File: src/rtl/mips_trace_buffer.sv
// Trace capture FIFO behind the single-cycle MIPS core: one {pc, ula, mem} record per
// clock in, serialized as three 32-bit valid/ready words out. Records that hit a full FIFO are dropped and counted.
module mips_trace_buffer #(
    parameter int DEPTH  = 16,
    parameter int ADDR_W = 4
) (
    input  logic              clock,
    input  logic              reset,
    input  logic              cap_en,
    input  logic [31:0]       pc_in,
    input  logic [31:0]       ula_in,
    input  logic [31:0]       mem_in,
    input  logic              out_ready,
    output logic              out_valid,
    output logic [31:0]       out_data,
    output logic [ADDR_W:0]   count,
    output logic              full,
    output logic              overflow,
    output logic [15:0]       drop_cnt
);

    typedef enum logic [1:0] {IDLE, W0, W1, W2} state_t;

    localparam logic [ADDR_W:0]   CNT_ONE   = 1;
    localparam logic [ADDR_W:0]   CNT_DEPTH = DEPTH;
    localparam logic [ADDR_W-1:0] PTR_ONE   = 1;

    state_t              r_state, w_state_nxt;
    logic [95:0]         r_mem [DEPTH];
    logic [95:0]         r_out_rec;
    logic [ADDR_W-1:0]   r_wr_ptr, r_rd_ptr;
    logic [ADDR_W:0]     r_count;
    logic                r_overflow;
    logic [15:0]         r_drop_cnt;
    logic                w_full, w_nonempty, w_push, w_drop, w_pop;

    // Full/empty come from the occupancy count; pointers are free-running mod DEPTH.
    assign w_full     = (r_count == CNT_DEPTH);
    assign w_nonempty = (r_count != '0);
    assign w_push     = cap_en & ~w_full;
    assign w_drop     = cap_en & w_full;

    assign count    = r_count;
    assign full     = w_full;
    assign overflow = r_overflow;
    assign drop_cnt = r_drop_cnt;

    always_ff @(posedge clock) begin
        if (!reset) r_state <= IDLE;
        else        r_state <= w_state_nxt;
    end

    always_comb begin
        w_state_nxt = r_state;
        w_pop       = 1'b0;
        out_valid   = 1'b0;
        out_data    = '0;
        case (r_state)
            IDLE: begin
                if (w_nonempty) begin
                    w_pop       = 1'b1;
                    w_state_nxt = W0;
                end
            end
            W0: begin
                out_valid = 1'b1;
                out_data  = r_out_rec[95:64];
                if (out_ready) w_state_nxt = W1;
            end
            W1: begin
                out_valid = 1'b1;
                out_data  = r_out_rec[63:32];
                if (out_ready) w_state_nxt = W2;
            end
            W2: begin
                out_valid = 1'b1;
                out_data  = r_out_rec[31:0];
                // Reload straight into W0 so back-to-back entries have no idle bubble.
                if (out_ready) begin
                    if (w_nonempty) begin
                        w_pop       = 1'b1;
                        w_state_nxt = W0;
                    end else begin
                        w_state_nxt = IDLE;
                    end
                end
            end
            default: w_state_nxt = IDLE;
        endcase
    end

    always_ff @(posedge clock) begin
        if (reset && w_push) r_mem[r_wr_ptr] <= {pc_in, ula_in, mem_in};
    end

    always_ff @(posedge clock) begin
        if (!reset) begin
            r_wr_ptr   <= '0;
            r_rd_ptr   <= '0;
            r_count    <= '0;
            r_out_rec  <= '0;
            r_overflow <= 1'b0;
            r_drop_cnt <= '0;
        end else begin
            if (w_push) r_wr_ptr <= r_wr_ptr + PTR_ONE;
            if (w_pop) begin
                r_out_rec <= r_mem[r_rd_ptr];
                r_rd_ptr  <= r_rd_ptr + PTR_ONE;
            end
            if (w_push && !w_pop)      r_count <= r_count + CNT_ONE;
            else if (w_pop && !w_push) r_count <= r_count - CNT_ONE;
            if (w_drop) begin
                r_overflow <= 1'b1;
                if (r_drop_cnt != 16'hFFFF) r_drop_cnt <= r_drop_cnt + 16'd1;
            end
        end
    end

endmodule

File: config.mk
export PLATFORM = ihp-sg13g2
export DESIGN_NAME = mips_trace_buffer
export DESIGN_NICKNAME = d
export VERILOG_FILES = /design/src/rtl/mips_trace_buffer.sv
export SDC_FILE = /design/constraint.sdc
export NUM_CORES = 2
export LEC_CHECK = 0
export ABC_AREA = 1
export BUFFER_PORTS_ARGS = -buffer_cell sg13g2_buf_2
export CORE_MARGIN = 20
export CORE_UTILIZATION = 40
export DETAILED_ROUTE_END_ITERATION = 10
export GPL_ROUTABILITY_DRIVEN = 0
export PLACE_DENSITY_LB_ADDON = 0.05
export SKIP_LAST_GASP = 1
export SLEW_MARGIN = 20
export SYNTH_ARGS = -nofsm -noshare
export SYNTH_HDL_FRONTEND = slang
export SYNTH_SLANG_ARGS = --single-unit
File: constraint.sdc
create_clock -name clock -period 1.45 [get_ports clock]
set_input_delay 0.3625 -clock clock [delete_from_list [all_inputs] [get_ports clock]]
set_output_delay 0.3625 -clock clock [all_outputs]
set_load 0.1 [all_outputs]
* Word-level counts from Yosys, hierarchy flattened
Memories as Yosys holds them, arrays and structs flattened. A register that Yosys moved wholly into a read port is not among the register bits. Index checks and enable logic that the tools add are counted.
Storage, ports and cells: register bits 32, memory bits (writable) 1536, bits of input ports 100, output and inout port bits 56, logic and storage cells 51, memories kept 1
Memory list:
- r_mem | words 16, bits a word 96, read ports 1, clocked after memory_dff 1, write ports 1, line 29 | logic [95:0] r_mem [DEPTH];
Cells by class: add/subtract/negate cells 5, equal/unequal tests 9, mux-type cells 15, bitwise gates (word level) 3, reductions and logical operators 12
Operators by type and width (count):
- 32-bit case mux with 3 select lines | 1
- 16-bit by 1-bit adder with 16-bit output (second input constant) | 1
- 16-bit inequality test (second input constant) | 1
- 5-bit two-way mux | 2
- 4-bit by 1-bit adder with 4-bit output (second input constant) | 2
- 2-bit two-way mux | 4
- 2-bit inequality test (second input constant) | 4
- 2-bit case mux with 4 select lines | 1
- 1-bit two-way mux | 6
- 5-bit by 1-bit adder with 5-bit output (second input constant) | 1
- 5-bit equality test (second input constant) | 1
- 5-bit nonzero test | 1
- 5-bit by 1-bit subtractor with 5-bit output (second input constant) | 1
- 2-bit equality test (second input constant) | 2
- 4-bit AND reduction | 1
- 1-bit logical AND | 3
- 1-bit logical NOT | 3
- 3-bit OR reduction | 1
- 1-bit AND | 2
- 2-bit by 1-bit equality test with 1-bit output (second input constant) | 1
- 2-bit logical NOT | 1
- 1-bit case mux with 2 select lines | 1
- 2-bit AND reduction | 1
- 2-bit nonzero test | 1
- 1-bit NOT | 1

* Depth between registers and ports, before layout
word-level depth 7, depth in mapped cells 16, mapped depth without buffers 11

* Least setup slack after synthesis
OpenSTA, ideal clock, no wires.
path kind register -> register, start point register r_count[2], in the netlist count[2], end point memory r_mem[7][41], setup time 128 ps, data arrival time 1913 ps, required time 1322 ps, slack -591 ps, stages on the path, launching flop included 17, path buffers 5, period minus slack after synthesis 2041 ps, cell sequence dfrbpq_1 > buf_4 > nor2_1 > nand3_1 > buf_2 > nor2_2 > nor2_1 > inv_4 > nor2_1 > inv_2 > nor3_2 > nand2_1 > buf_4 > buf_4 > buf_4 > nand2_1 > o21ai_1
On the way: longest elaborated chain between the ends 6
Ends and longest elaborated chain:
- start: declaration | line 32 | logic [ADDR_W:0] r_count;
- start signal: assignment | line 110 | if (w_push && !w_pop) r_count <= r_count + CNT_ONE;
- start signal: assignment | line 111 | else if (w_pop && !w_push) r_count <= r_count - CNT_ONE;
- 5-bit equality test | line 38 | assign w_full = (r_count == CNT_DEPTH);
- via full | line 17 | output logic full,
- 1-bit NOT | line 40 | assign w_push = cap_en & ~w_full;
- 1-bit AND | line 40
- 1-bit logical AND | line 93 | if (reset && w_push) r_mem[r_wr_ptr] <= {pc_in, ula_in, mem_in};
- 1-bit two-way mux | line 93
- 1-bit two-way mux (implied by the code) | line 93
- end: declaration | line 29
The timed path passes the listed nets, and every way through them passes these cells.

* Final worst setup path
start point register r_state[1], end point output out_data[22]
On the way: longest elaborated chain between the ends 2, elaborated cells between the ends (all ways) 4, those cells by class eq/ne (3); mux (1)
Ends and longest elaborated chain:
- start: declaration | line 28 | state_t r_state, w_state_nxt;
- start signal: assignment | line 50 | else r_state <= w_state_nxt;
- 2-bit equality test / 2-bit by 1-bit equality test with 1-bit output (equally long branches) | line 58 | case (r_state)
- 32-bit case mux with 3 select lines * | line 58
- end: declaration | line 15 | output logic [31:0] out_data,
Every way passes the cells marked *; elsewhere a longest branch is shown, timed or not.

==> reports/metrics.yaml <==
outcome:
  status: "finished with violations"
  violations: "max-fanout violations, negative setup slack"
die:
  die_y_um: 630
  core_mm2: 0.346
  die_w_um: 630
  taps: 0
  die-area_mm2: 0.398
  rows: 155
  io_pins: 156
  start_util_pct: 40.4
global_routing:
  grt_max_degree: 17
  grt-ovfl-total: 0
  grt_pass1_wl_um: 531000
  antenna_found_initial: 1
  grtUsageTotal_pct: 11.6
  grt_pass1_vias: 67879
pwr:
  p_sw_mw: 36.2
  p_leak_nw: 10900
  irDropWorstVdd_mv: 68.9
  power_frac_comb_pct: 24.0
  total_power_mw: 152
  p_per_area_mw_per_mm2: 774
  cellInternalPower_mw: 116
  swShare_pct: 23.7
  pwr-share-clk_pct: 27.5
  seqPwrFrac_pct: 48.5
worst_setup_path:
  cp.required_ps: 1090
  worstSetupPathType: "reg2out"
  crit_path_max_fanout: 7
  cp-end-kind: "output port"
  cp_data_arrival_time_ps: 1550
  critPathLaunchType: "flip-flop"
place:
  io_buffer_count: 155
  dp_slack_ps: -474
  placed_area_mm2: 0.170
  dp_hpwl_um: 281000
timing:
  slew_headroom_pct: 85.8
  drv_fanout: 1
  finClkSkew_ps: 13.0
  fin_crit_sh_pct: 132
  hold_viol: 0
  final-max-slew-violation-count: 0
  finalSetupViolations: 1691
  setup_slack_ps: -465
  worst-slew-pin-transition_ps: 356
  fin_tns_setup_ps: -480530
  fmax_mhz: 522
  grt_setup_unrepaired: "true"
  period_needed_ps: 1910
finish:
  drive_above_1_share_pct: 17.1
  mostFrequentLayoutCell: "o21ai_1"
  mostFrequentLayoutCells: "1879 x o21ai_1, 1664 x tiehi, 1654 x dfrbpq_1"
  post-route-cell-area_mm2: 0.197
  finalNetCount: 11626
  syn_to_final_growth_pct: 41.1
  num_antenna_cells: 0
route:
  vias: 66651
  route.detailed.drc: 0
  postRouteWirelength_um: 369000
  viasPerCell: 5.78
  detail_route.wl_per_cell_um: 32.0
  drt-initial-drc-count: 3236
  firstDrtPassIters: 5
  drt.antenna.violating_nets: 0
clocking:
  cts_root_buf: "buf_16"
  clk_path_buf_depth: 4
  htree_num_levels: 5
  cts.sinks: 1664
  clock_latency_ps: 470
  cts_made_buffers: 257
  cts_tree: "done"
  clkTransAtPathRegs_ps: 30
hold_path:
  hp-class: "in2reg"
synth:
  synth_area_mm2: 0.139
  ys_seq_elements: 1664
  yosysWarnings: 1
  ys_seq_area_share_pct: 58.4
  syn_avg_cell_area_um2: 16.7
  synthCells: 8335
  synth_cell_type_count: 32
run:
  maxCapViolations: 0
==> sequential cells by signal, indices dropped and copies added (netlist names) <==
register,count
r_out_rec,96
r_rd_ptr,4
overflow,1
count,5
r_mem,1536
drop_cnt,16
r_wr_ptr,4
r_state,2
==> worst max-delay path, cell delays in order, from the launching register on <==
cell	delay, ps
dfrbpq_1	180
buf_2	80
inv_2	40
nor2_2	50
buf_8	90
buf_2	90
nand2_1	50
buf_8	90
nand3_1	250
buf_16	170
==> per-stage QoR <==
step / std cells / utilization, % / hold WS (ps)
after floorplan: 9998 / - / 264
after global placement: 11024 / 49.3 / 274
after detailed placement: 11026 / 49.3 / 277
after CTS: 11448 / 55.4 / 2.59
after global routing: 11540 / 56.9 / 12.3
final: 11540 / 56.9 / 159
==> synthesized netlist by cell type <==
cell | instances | area [um2]
buf_16 | 1 | 45.4
a22oi_1 | 88 | 955
nand2_1 | 1826 | 13300
nor3_2 | 6 | 98.0
nor3_1 | 16 | 145
nand2_2 | 10 | 109
inv_2 | 2 | 14.5
inv_4 | 1 | 10.9
nor2b_1 | 4 | 36.3
a21o_1 | 3 | 38.1
buf_8 | 37 | 873
o21ai_1 | 1879 | 17000
xor2_1 | 1 | 14.5
tiehi | 1 | 7.26
buf_4 | 103 | 1500
xnor2_1 | 9 | 131
dfrbpq_1 | 1664 | 81500
nor4_1 | 2 | 21.8
buf_2 | 216 | 1960
a221oi_1 | 206 | 2990
nor2_1 | 237 | 1720
nor2_2 | 3 | 32.7
a21oi_1 | 378 | 3430
buf_1 | 447 | 3240
and2_1 | 16 | 145
a21oi_2 | 8 | 116
nor4_2 | 2 | 43.5
and3_1 | 2 | 25.4
inv_1 | 176 | 958
nand2b_1 | 428 | 3880
nand4_1 | 2 | 21.8
nand3_1 | 561 | 5090
==> power by group through the flow <==
stage               Clock [mW]  Combinational (mW)  Sequential (mW)
finish                    41.9                36.6             73.9
CTS                       42.1                34.0             73.8
detailed placement           0                30.5             74.3
global placement             0                30.4             74.2
global route              43.9                39.6             74.3
floorplan                    0                14.9             73.5
==> timing repair <==
item,CTS,global route
resized for setup,666,405
hold buffers,14,0
setup buffers,148,112
pin swaps,137,68
endpoints found under the setup margin,1694,1711
endpoints found under the hold margin,15,0
==> metal layers <==
metal	up-vias	GRT usage (%)	wire, um
Metal5	-	0	120
Metal4	13	0.102	8770
Metal3	1160	19.9	170000
Metal2	30959	27.0	190000
Metal1	34519	-	-
==> worst paths after layout <==
| kind | slack [ps] | cells after the start | to | start |
|---|---|---|---|---|
| worst max register to register | -400 | 16 | r_mem[3][48]$_DFFE_PP_ | count[2]$_SDFFE_PN0P_ |
| worst max-delay path | -460 | 9 | out_data[22] | r_state[1]$_SDFFE_PN0P_ |
| worst min register to register | 280 | 2 | r_mem[8][78]$_DFFE_PP_ | r_mem[8][78]$_DFFE_PP_ |
| worst min-delay path | 160 | 3 | r_mem[3][27]$_DFFE_PP_ | mem_in[27] |
==> cell type report <==
type / count / area, um2
Fill cell: 18323 / 149000
Multi-Input combinational cell: 5687 / 50600
Tie cell: 1664 / 12100
Sequential cell: 1664 / 81500
Timing Repair Buffer: 2073 / 39200
Inverter: 179 / 1010
Clock buffer: 273 / 12400
==> logic make-up after synthesis <==
| group | Yosys count | share of synthesized area, % |
|---|---|---|
| and+or+nand+nor | 3115 | 17.7 |
| DFF | 1664 | 58.4 |
| other | 1 | 0.00520 |
| buffers and inverters | 983 | 6.17 |
| AOI/OAI and AO/OA | 2562 | 17.6 |
| xor gates and xnor gates | 10 | 0.104 |
Power figures use the tool's default switching activity.
